$ cat config.mk
export PLATFORM = asap7
export DESIGN_NAME = ws2812_rx_flat
export DESIGN_NICKNAME = d
export VERILOG_FILES = /design/src/rtl/ws2812_rx_if.sv /design/src/rtl/ws2812_rx.sv /design/src/flat_wrapper.sv
export SDC_FILE = /design/constraint.sdc
export NUM_CORES = 1
export LEC_CHECK = 0
export ABC_AREA = 1
export BUFFER_PORTS_ARGS = -buffer_cell BUFx2_ASAP7_75t_R
export CAP_MARGIN = 0
export CELL_PAD_IN_SITES_DETAIL_PLACEMENT = 1
export CELL_PAD_IN_SITES_GLOBAL_PLACEMENT = 2
export CORE_UTILIZATION = 43
export CORNER = BC
export DETAILED_ROUTE_END_ITERATION = 7
export GPL_ROUTABILITY_DRIVEN = 0
export PLACE_DENSITY_LB_ADDON = 0.1
export SYNTH_ARGS = -nofsm -noshare
export SYNTH_HDL_FRONTEND = slang
export SYNTH_SLANG_ARGS = --single-unit
$ cat constraint.sdc
# times in ps, capacitances in fF
create_clock -name clk -period 440 [get_ports clk]
set_clock_uncertainty 10 [all_clocks]
set_input_delay 132 -clock clk [delete_from_list [all_inputs] [get_ports clk]]
set_output_delay 132 -clock clk [all_outputs]
set_load 3 [all_outputs]
$ cat src/rtl/ws2812_rx_if.sv
// ws2812_rx_if: WS2812 serial line in, decoded pixel/frame strobes and forwarded line out
interface ws2812_rx_if #(
  parameter int PIX_W = 8
);
  logic             din;
  logic [23:0]      pixel;
  logic             pixel_valid;
  logic [PIX_W-1:0] pixel_index;
  logic             frame_done;
  logic [PIX_W-1:0] frame_pixels;
  logic             frame_partial;
  logic             err;
  logic             dout;
  modport master (
    output din,
    input  pixel, pixel_valid, pixel_index, frame_done, frame_pixels, frame_partial, err, dout
  );
  modport slave (
    input  din,
    output pixel, pixel_valid, pixel_index, frame_done, frame_pixels, frame_partial, err, dout
  );
endinterface

$ cat src/rtl/ws2812_rx.sv
// ws2812_rx: WS2812 NRZ receiver decoding 24-bit GRB words, frame gaps and downstream forwarding
module ws2812_rx #(
  parameter int BIT_THRESH = 14,
  parameter int MIN_HIGH   = 4,
  parameter int MAX_HIGH   = 48,
  parameter int RESET_LOW  = 1200,
  parameter int CNT_W      = 16,
  parameter int PIX_W      = 8
) (
  input logic        clk,
  input logic        rst,
  ws2812_rx_if.slave bus
);
  typedef enum logic [1:0] {IDLE, HIGH, LOW, ERROR} state_t;
  localparam logic [CNT_W-1:0] BIT_C = CNT_W'(BIT_THRESH);
  localparam logic [CNT_W-1:0] MIN_C = CNT_W'(MIN_HIGH);
  localparam logic [CNT_W-1:0] MAX_C = CNT_W'(MAX_HIGH);
  localparam logic [CNT_W-1:0] RST_C = CNT_W'(RESET_LOW);
  state_t           state_q, state_d;
  logic             din_m_q, din_s_q, din_p_q;
  logic [CNT_W-1:0] hcnt_q, hcnt_d;
  logic [CNT_W-1:0] lcnt_q, lcnt_d;
  logic [CNT_W-1:0] lcnt_inc;
  logic [4:0]       bitcnt_q, bitcnt_d;
  logic [PIX_W-1:0] pixcnt_q, pixcnt_d;
  logic [22:0]      shreg_q, shreg_d;
  logic [23:0]      pixel_q, pixel_d;
  logic             pixel_valid_q, pixel_valid_d;
  logic [PIX_W-1:0] pixel_index_q, pixel_index_d;
  logic             frame_done_q, frame_done_d;
  logic [PIX_W-1:0] frame_pixels_q, frame_pixels_d;
  logic             frame_partial_q, frame_partial_d;
  logic             err_q, err_d;
  logic             dout_q, dout_d;
  logic             rise;
  logic             bit_v;
  assign rise     = din_s_q & ~din_p_q;
  assign bit_v    = hcnt_q >= BIT_C;
  assign lcnt_inc = (&lcnt_q) ? lcnt_q : lcnt_q + 1'b1;
  // Line synchroniser; preset high so a line already high at reset release is not seen as a rise
  always_ff @(posedge clk) begin
    if (rst) begin
      din_m_q <= 1'b1;
      din_s_q <= 1'b1;
      din_p_q <= 1'b1;
    end else begin
      din_m_q <= bus.din;
      din_s_q <= din_m_q;
      din_p_q <= din_s_q;
    end
  end
  // Decoder state and output registers
  always_ff @(posedge clk) begin
    if (rst) begin
      state_q         <= IDLE;
      hcnt_q          <= '0;
      lcnt_q          <= '0;
      bitcnt_q        <= '0;
      pixcnt_q        <= '0;
      shreg_q         <= '0;
      pixel_q         <= '0;
      pixel_valid_q   <= 1'b0;
      pixel_index_q   <= '0;
      frame_done_q    <= 1'b0;
      frame_pixels_q  <= '0;
      frame_partial_q <= 1'b0;
      err_q           <= 1'b0;
      dout_q          <= 1'b0;
    end else begin
      state_q         <= state_d;
      hcnt_q          <= hcnt_d;
      lcnt_q          <= lcnt_d;
      bitcnt_q        <= bitcnt_d;
      pixcnt_q        <= pixcnt_d;
      shreg_q         <= shreg_d;
      pixel_q         <= pixel_d;
      pixel_valid_q   <= pixel_valid_d;
      pixel_index_q   <= pixel_index_d;
      frame_done_q    <= frame_done_d;
      frame_pixels_q  <= frame_pixels_d;
      frame_partial_q <= frame_partial_d;
      err_q           <= err_d;
      dout_q          <= dout_d;
    end
  end
  // Pulse-width decode: high width picks the bit, long low ends the frame, overlong high is an error
  always_comb begin
    state_d         = state_q;
    hcnt_d          = hcnt_q;
    lcnt_d          = lcnt_q;
    bitcnt_d        = bitcnt_q;
    pixcnt_d        = pixcnt_q;
    shreg_d         = shreg_q;
    pixel_d         = pixel_q;
    pixel_valid_d   = 1'b0;
    pixel_index_d   = pixel_index_q;
    frame_done_d    = 1'b0;
    frame_pixels_d  = frame_pixels_q;
    frame_partial_d = frame_partial_q;
    err_d           = 1'b0;
    dout_d          = din_s_q & (pixcnt_q != '0) & (state_q != ERROR);
    case (state_q)
      IDLE: begin
        if (rise) begin
          state_d = HIGH;
          hcnt_d  = CNT_W'(1);
        end
      end
      HIGH: begin
        if (din_s_q) begin
          hcnt_d = hcnt_q + 1'b1;
          if (hcnt_d == MAX_C) begin
            err_d    = 1'b1;
            state_d  = ERROR;
            bitcnt_d = '0;
            pixcnt_d = '0;
            shreg_d  = '0;
            lcnt_d   = '0;
          end
        end else begin
          state_d = LOW;
          lcnt_d  = CNT_W'(1);
          if (hcnt_q >= MIN_C) begin
            shreg_d = {shreg_q[21:0], bit_v};
            if (bitcnt_q == 5'd23) begin
              pixel_d       = {shreg_q, bit_v};
              pixel_valid_d = 1'b1;
              pixel_index_d = pixcnt_q;
              pixcnt_d      = (&pixcnt_q) ? pixcnt_q : pixcnt_q + 1'b1;
              bitcnt_d      = '0;
            end else begin
              bitcnt_d = bitcnt_q + 1'b1;
            end
          end
        end
      end
      LOW: begin
        if (rise) begin
          state_d = HIGH;
          hcnt_d  = CNT_W'(1);
        end else begin
          lcnt_d = lcnt_inc;
          if (lcnt_inc >= RST_C) begin
            if (bitcnt_q != '0 || pixcnt_q != '0) begin
              frame_done_d    = 1'b1;
              frame_pixels_d  = pixcnt_q;
              frame_partial_d = bitcnt_q != '0;
            end
            bitcnt_d = '0;
            pixcnt_d = '0;
            shreg_d  = '0;
            lcnt_d   = '0;
            state_d  = IDLE;
          end
        end
      end
      ERROR: begin
        lcnt_d = din_s_q ? '0 : lcnt_inc;
        if (!din_s_q && lcnt_inc >= RST_C) begin
          state_d = IDLE;
          lcnt_d  = '0;
        end
      end
      default: state_d = IDLE;
    endcase
  end
  assign bus.pixel         = pixel_q;
  assign bus.pixel_valid   = pixel_valid_q;
  assign bus.pixel_index   = pixel_index_q;
  assign bus.frame_done    = frame_done_q;
  assign bus.frame_pixels  = frame_pixels_q;
  assign bus.frame_partial = frame_partial_q;
  assign bus.err           = err_q;
  assign bus.dout          = dout_q;
endmodule

$ cat src/flat_wrapper.sv
// flat-port wrapper written by rule: the top's interface ports become plain ports
module ws2812_rx_flat 
#(
  parameter int BIT_THRESH = 14,
  parameter int MIN_HIGH   = 4,
  parameter int MAX_HIGH   = 48,
  parameter int RESET_LOW  = 1200,
  parameter int CNT_W      = 16,
  parameter int PIX_W      = 8
)
  (clk, rst, bus_din, bus_pixel, bus_pixel_valid, bus_pixel_index, bus_frame_done, bus_frame_pixels, bus_frame_partial, bus_err, bus_dout);
  ws2812_rx_if #(.PIX_W(PIX_W)) bus_i ();
  input logic clk;
  input logic rst;
  input wire logic [$bits(bus_i.din)-1:0] bus_din;
  output wire logic [$bits(bus_i.pixel)-1:0] bus_pixel;
  output wire logic [$bits(bus_i.pixel_valid)-1:0] bus_pixel_valid;
  output wire logic [$bits(bus_i.pixel_index)-1:0] bus_pixel_index;
  output wire logic [$bits(bus_i.frame_done)-1:0] bus_frame_done;
  output wire logic [$bits(bus_i.frame_pixels)-1:0] bus_frame_pixels;
  output wire logic [$bits(bus_i.frame_partial)-1:0] bus_frame_partial;
  output wire logic [$bits(bus_i.err)-1:0] bus_err;
  output wire logic [$bits(bus_i.dout)-1:0] bus_dout;
  assign bus_i.din = bus_din;
  assign bus_pixel = bus_i.pixel;
  assign bus_pixel_valid = bus_i.pixel_valid;
  assign bus_pixel_index = bus_i.pixel_index;
  assign bus_frame_done = bus_i.frame_done;
  assign bus_frame_pixels = bus_i.frame_pixels;
  assign bus_frame_partial = bus_i.frame_partial;
  assign bus_err = bus_i.err;
  assign bus_dout = bus_i.dout;
  ws2812_rx #(.BIT_THRESH(BIT_THRESH), .MIN_HIGH(MIN_HIGH), .MAX_HIGH(MAX_HIGH), .RESET_LOW(RESET_LOW), .CNT_W(CNT_W), .PIX_W(PIX_W)) u_core (.clk(clk), .rst(rst), .bus(bus_i));
endmodule
==> run_results.csv, run 1 <==
group,metric,value,unit
setup_path,timing.critical_path.arrival,393,ps
global_route,grtUsageTotal,7.755,%
clock_network,cts_sinks,113,
die,die_height,16.29,um
setup_path,depth_of_the_most_critical_reg_to_reg_path,11,
setup_path,critPathMostFrequentCell,"NOR2x1",
routing,finalWirelength,1.627,mm
yosys,synth_comb_area_leader,"compound AO/OA/AOI/OAI gates",
setup_path,cpMaxStageDelayCell,"DFFHQNx1",
sta,rsz0062_at_grt,"no",
setup_path,timing.critical_path.from,"u_core.hcnt_q[6]",
layout,design_area,97.06,sq um
sta,final_hold_violation_count,0,
job,timing.max_cap.violations,0,
yosys,synth-simple-area-share,22.57,%
sta,period_utilization_post_route,80.12,%
global_route,pin_count_of_the_biggest_net_entering_global_routing,38,
routing,wl_m2,711,um
yosys,mapped_cell_area,87.86,sq um
power,share_seq_of_total_power,38.0,%
yosys,synth_cell_type_count,34,
clock_network,path_clk_slew,11,ps
yosys,synthesis.area_per_instance,0.1222,sq um
sta,slew_headroom,36.28,%
clock_network,cts_max_level,4,
clock_network,post_cts_setup_inserts,0,
sta,final.setup.worst_slack,87.45,ps
layout,utilization,48.49,%
sta,period_needed,352.5,ps
sta,final_max_slew_viol_count,0,
layout,layout_common_cells,"INVx1 (121), DFFHQNx1 (113), OA21x2 (92)",
clock_network,tritoncts.num_buffers,17,
clock_network,worst_skew_pair.late_latency,61,ps
die,num_rows,52,
setup_path,max_stage_delay,59,ps
hold_path,worst_hold_path.num_cells,1,
place,placement.setup.worst_slack,82.56,ps
power,p_switching,0.4436,mW
clock_network,cts_tree,"done",
routing,drcViolationCount,0,
setup_path,timing.setup.critical_path_class,"flip-flop to flip-flop",
sta,tns,0,ps
sta,timing.final.setup_violations,0,
hold_path,min-delay-start,"u_core.din_m_q",
global_route,grt_first_pass_wirelength,2.681,mm
power,total_leakage_power,63.68,nW
die,die_x,16.29,um
layout,post_route_cells_drive_above_1_share,33.86,%
sta,max_freq,2836,MHz
power,pwr-share-clk,35.4,%
layout,multi_input_area,46.06,sq um
global_route,overflow,0,
routing,wl_m4,63,um
global_route,via_count_of_the_first_global_routing_pass,5809,
routing,via_per_inst,6.596,
die,floorplan.io_pins,48,
clock_network,post_cts_hold_buffer_count,0,
place,place.port_buffers,47,
setup_path,maximum_fanout_along_the_worst_path,28,
setup_path,cp.depth,11,
place,placed_cell_area,91.46,sq um
hold_path,min_path_type,"flip-flop to flip-flop",
setup_path,critical_path.n_buffers_inverters,1,
clock_network,cts-root-buf,"BUFx4",
power,cellInternalPower,0.9825,mW
power,power_density,14690,nW/um^2
setup_path,family_with_the_most_delay_on_the_worst_path,"simple AND/OR/NAND/NOR gates",
setup_path,worst_setup_path_end_kind,"flip-flop",
yosys,post_synth_xor_area_fraction,2.008,%
setup_path,worst_r2r_src,"u_core.hcnt_q[6]",
yosys,synth-adder-area-share,0,%
yosys,synth_fp_nets,722,
yosys,synthesis.yosys.warnings,1,
routing,first_iter_violations,66,
yosys,ys_ff_latch,113,
routing,vias,5712,
layout,final_nets,753,
power,p_comb_share,26.6,%
power,largest_voltage_drop_on_the_vdd_net,3999,uV
setup_path,timing.critical_path.from_type,"flip-flop",
setup_path,cp_cell_sequence,"NOR2x1 -> AND2x4 -> NAND2x1 -> NOR2x1 -> XOR2x2 -> NAND3x1 -> OAI21x1 -> NAND3x2 -> BUFx6f -> AO21x1 -> AND2x2",
status,status,"complete, no violations",
sta,slew_at_the_pin_with_the_worst_max_slew_slack,203.9,ps
power,p_sw_share,31.10,%
die,core_area,200.2,sq um
layout,layout_commonest_cell,"INVx1",
yosys,synthesis.instances,719,
routing,m3_length,810,um
die,effective_utilization_at_floorplan,43.90,%
routing,drt-wirelength-per-cell,1.879,um
yosys,synth_compound_gate_area_share,27.70,%
yosys,synth_sequential_area_ratio,37.50,%
layout,fillerInstances,1358,
layout,insertedDiodeCount,0,
clock_network,max-clock-path-buffers,2,
routing,drt_pre_antenna_iters,4,
clock_network,cts-resized-gates,0,
place,dp_hpwl,1.167,mm
routing,drtAntennaViolNets,0,
die,die_area,265.5,sq um
layout,regArea,32.95,sq um
setup_path,worst_ep_required_time,481,ps
layout,area_growth_syn_to_layout,10.47,%
-- final timing paths --
| check | endpoint | slack (ps) |
|---|---|---|
| setup / recovery | u_core.shreg_q[6] | 87 |
| hold / removal | u_core.din_s_q | 21 |
| setup reg to reg | u_core.shreg_q[6] | 87 |
| hold reg to reg | u_core.din_s_q | 21 |
-- power groups by stage --
stage / Combinational (mW) / Clock (mW) / Sequential, mW
3_3_place_gp: 0.377 / 0 / 0.554
2_1_floorplan: 0.377 / 0 / 0.546
3_5_place_dp: 0.382 / 0 / 0.555
4_1_cts: 0.383 / 0.511 / 0.543
6_report: 0.380 / 0.504 / 0.542
5_1_grt: 0.401 / 0.524 / 0.545
-- sequential cells by signal, indices dropped and copies added (netlist names) --
register,flops
u_core.shreg_q,23
u_core.din_m_q,1
u_core.lcnt_q,11
u_core.bitcnt_q,5
u_core.bus.frame_pixels,8
u_core.state_q,2
u_core.hcnt_q,16
u_core.bus.pixel,24
u_core.din_p_q,1
u_core.bus.pixel_index,8
u_core.bus.pixel_valid,1
u_core.bus.frame_partial,1
u_core.din_s_q,1
u_core.bus.err,1
u_core.bus.dout,1
u_core.pixcnt_q,8
u_core.bus.frame_done,1
-- logic make-up (layout without fill, tap and decap cells) --
group	count (synthesis)	count (layout)
flops	113	113
simple gates	205	205
xor+xnor	11	11
buf+inv	163	206
compound gates	227	227
-- area by class of cell --
cell class                      count  area share [%]
Clock buffer                       26           5.363
Clock inverter                      5          0.4056
Inverter                          122           5.513
Multi-Input combinational cell    443           47.45
Sequential cell                   113           33.95
Tap cell                          104           3.125
Timing Repair Buffer               53           4.191
-- synth_stat cells --
cell	instances	share of area, %
AND2x2	44	4.4
AO22x1	3	0.45
OR3x1	1	0.10
NOR2x1	45	4.5
NAND3x1	6	1.1
XOR2x2	10	1.8
BUFx6f	6	1.0
OA211x2	4	0.53
BUFx2	29	2.4
BUFx4f	3	0.40
XNOR2x2	1	0.18
AO32x1	1	0.13
OAI21x1	24	3.2
AO21x1	39	3.9
NAND2x1	42	4.2
OR2x2	6	0.60
INVx1	121	6.0
BUFx3	2	0.20
AND3x1	21	2.1
INVx2	1	0.066
OAI22x1	5	0.83
OA21x2	92	11
AOI22x1	1	0.17
OR4x1	13	1.5
NOR2x2	8	1.3
AND5x1	2	0.27
AND2x4	1	0.17
NOR3x1	4	0.73
BUFx5	1	0.13
AO31x2	1	0.27
AND4x1	7	0.81
AOI21x1	57	7.6
NAND2x2	5	0.83
DFFHQNx1	113	38
-- through the flow --
stage	instances	hold slack, ps	power (mW)
floorplan	719	20.38	0.9231
global placement	835	21.74	0.9312
detailed placement	835	21.22	0.9369
CTS	866	21.71	1.437
global route	866	23.27	1.470
finish	866	21.38	1.426
-- layer usage --
layer / global-route usage (%) / part of all wire, %
M7: 0 / 0
M6: 0 / 0
M5: 2.425 / 2.6
M4: 1.905 / 3.9
M3: 16.12 / 50
M2: 17.15 / 44
Note: power is estimated with default switching activity, not from simulation.
==> run 2, diff against run 1 <==
Settings changed: CORE_UTILIZATION 43 to 36.
Clock period 440 ps to 300 ps, I/O delays scaled along.
==> run_results.csv, run 2 (same netlist as run 1, synthesis figures left out) <==
group,metric,value,unit
layout,multi_input_area,46.06,sq um
layout,regArea,32.97,sq um
die,num_rows,57,
layout,insertedDiodeCount,0,
power,power_density,21620,nW/um^2
clock_network,cts_max_level,4,
sta,slew_headroom,55.85,%
power,largest_voltage_drop_on_the_vdd_net,5721,uV
hold_path,min_path_type,"flip-flop to flip-flop",
global_route,grt_first_pass_wirelength,2.875,mm
setup_path,timing.setup.critical_path_class,"flip-flop to flip-flop",
setup_path,maximum_fanout_along_the_worst_path,19,
clock_network,cts-root-buf,"BUFx4",
clock_network,cts_sinks,113,
sta,timing.final.setup_violations,0,
sta,final_hold_violation_count,0,
setup_path,cp.depth,11,
layout,post_route_cells_drive_above_1_share,36.33,%
sta,period_utilization_post_route,95.39,%
place,place_inst,871,
setup_path,timing.critical_path.from_type,"flip-flop",
hold_path,worst_hold_path.num_cells,1,
layout,layout_common_cells,"INVx1 (121), DFFHQNx1 (112), OA21x2 (92)",
setup_path,worst_ep_required_time,342,ps
sta,slew_at_the_pin_with_the_worst_max_slew_slack,141.3,ps
sta,final_max_slew_viol_count,0,
setup_path,cp_cell_sequence,"NOR2x1 -> AND2x4 -> NAND2x1 -> NOR2x1 -> XOR2x2 -> NAND3x1 -> OAI21x1 -> NAND3x2 -> BUFx3 -> AO21x1 -> AND2x2",
sta,rsz0062_at_grt,"no",
global_route,via_count_of_the_first_global_routing_pass,6006,
routing,finalWirelength,1.741,mm
global_route,overflow,0,
layout,fillerInstances,1533,
place,place.port_buffers,47,
clock_network,path_clk_slew,13,ps
sta,period_needed,286.2,ps
clock_network,cts_tree,"done",
power,total_leakage_power,67.39,nW
routing,via_per_inst,6.407,
setup_path,critPathMostFrequentCell,"NOR2x1",
clock_network,max-clock-path-buffers,2,
routing,drt-wirelength-per-cell,1.926,um
die,core_area,239.3,sq um
sta,tns,0,ps
setup_path,depth_of_the_most_critical_reg_to_reg_path,11,
die,die_area,310.5,sq um
setup_path,worst_setup_path_end_kind,"flip-flop",
layout,final_nets,780,
routing,first_iter_violations,52,
clock_network,post_cts_hold_buffer_count,0,
die,floorplan.io_pins,48,
clock_network,tritoncts.num_buffers,17,
global_route,grtUsageTotal,7.188,%
layout,layout_commonest_cell,"INVx1",
power,fin_total_pwr,2.167,mW
layout,final_cell_count_no_fill,904,
setup_path,family_with_the_most_delay_on_the_worst_path,"simple AND/OR/NAND/NOR gates",
job,timing.max_cap.violations,0,
routing,drcViolationCount,0,
die,die_height,17.62,um
sta,max_freq,3494,MHz
place,dp_hpwl,1.268,mm
layout,largest_reg_flops,24,
layout,area_growth_syn_to_layout,14.09,%
setup_path,critical_path.n_buffers_inverters,1,
setup_path,max_stage_delay,54,ps
setup_path,cpMaxStageDelayCell,"DFFHQNx1",
clock_network,worst_skew_pair.late_latency,62,ps
setup_path,timing.critical_path.arrival,328,ps
routing,drt_pre_antenna_iters,4,
status,status,"complete, no violations",
global_route,pin_count_of_the_biggest_net_entering_global_routing,54,
routing,vias,5792,
routing,drtAntennaViolNets,0,
die,effective_utilization_at_floorplan,36.71,%
die,die_x,17.62,um
[run 2: where the power goes]
group / internal, mW / total, mW / switching (mW)
clock network: 0.481 / 0.774 / 0.293
registers: 0.718 / 0.789 / 0.0710
logic: 0.265 / 0.604 / 0.339
total: 1.46 / 2.17 / 0.703
[run 2: path summary, 6_finish.rpt]
| kind | to | startpoint | slack (ps) |
|---|---|---|---|
| min reg2reg | u_core.din_s_q | u_core.din_m_q | 20 |
| max | u_core.shreg_q[19] | u_core.hcnt_q[6] | 14 |
| max reg2reg | u_core.shreg_q[19] | u_core.hcnt_q[6] | 14 |
| min | u_core.din_s_q | u_core.din_m_q | 20 |
[run 2: worst reg2reg max path: cells and delay by family (launching register included)]
kind | cells | stage delay (ps)
flip-flops | 1 | 54
AND/OR/NAND/NOR | 7 | 116
AO/OA/AOI/OAI | 2 | 40
XOR/XNOR | 1 | 25
buffers and inverters | 1 | 32
[run 2: layout make-up]
cell class	count	area share, %
Multi-Input combinational cell	443	45.95
Tap cell	114	3.316
Inverter	122	5.338
Clock buffer	22	4.815
Sequential cell	113	32.89
Timing Repair Buffer	80	6.473
Clock inverter	10	1.222
[run 2: per-layer routing]
layer / vias up / wire length (um) / track usage, %
M1: 2441 / - / -
M3: 104 / 850 / 14.37
M4: 47 / 64 / 1.854
M6: 0 / 0 / 0
M5: 0 / 46 / 2.037
M7: - / 0 / 0
M2: 3200 / 779 / 16.74
[run 2: stage by stage]
| step | area [sq um] | worst slack, ps | util, % | hold slack [ps] |
|---|---|---|---|---|
| 6_report | 100.2 | 13.82 | 41.88 | 19.62 |
| 2_1_floorplan | 87.86 | 26.94 | - | 20.38 |
| 3_3_place_gp | 94.08 | 10.79 | 39.31 | 22.21 |
| 5_1_grt | 100.2 | 0.7081 | 41.88 | 20.78 |
| 4_1_cts | 100.1 | 8.392 | 41.84 | 20.57 |
| 3_5_place_dp | 94.08 | 7.910 | 39.31 | 21.69 |
[run 2: timing repair]
item,CTS,global route
setup endpoints to repair,0,18
resized for setup,0,1
setup buffers,0,1
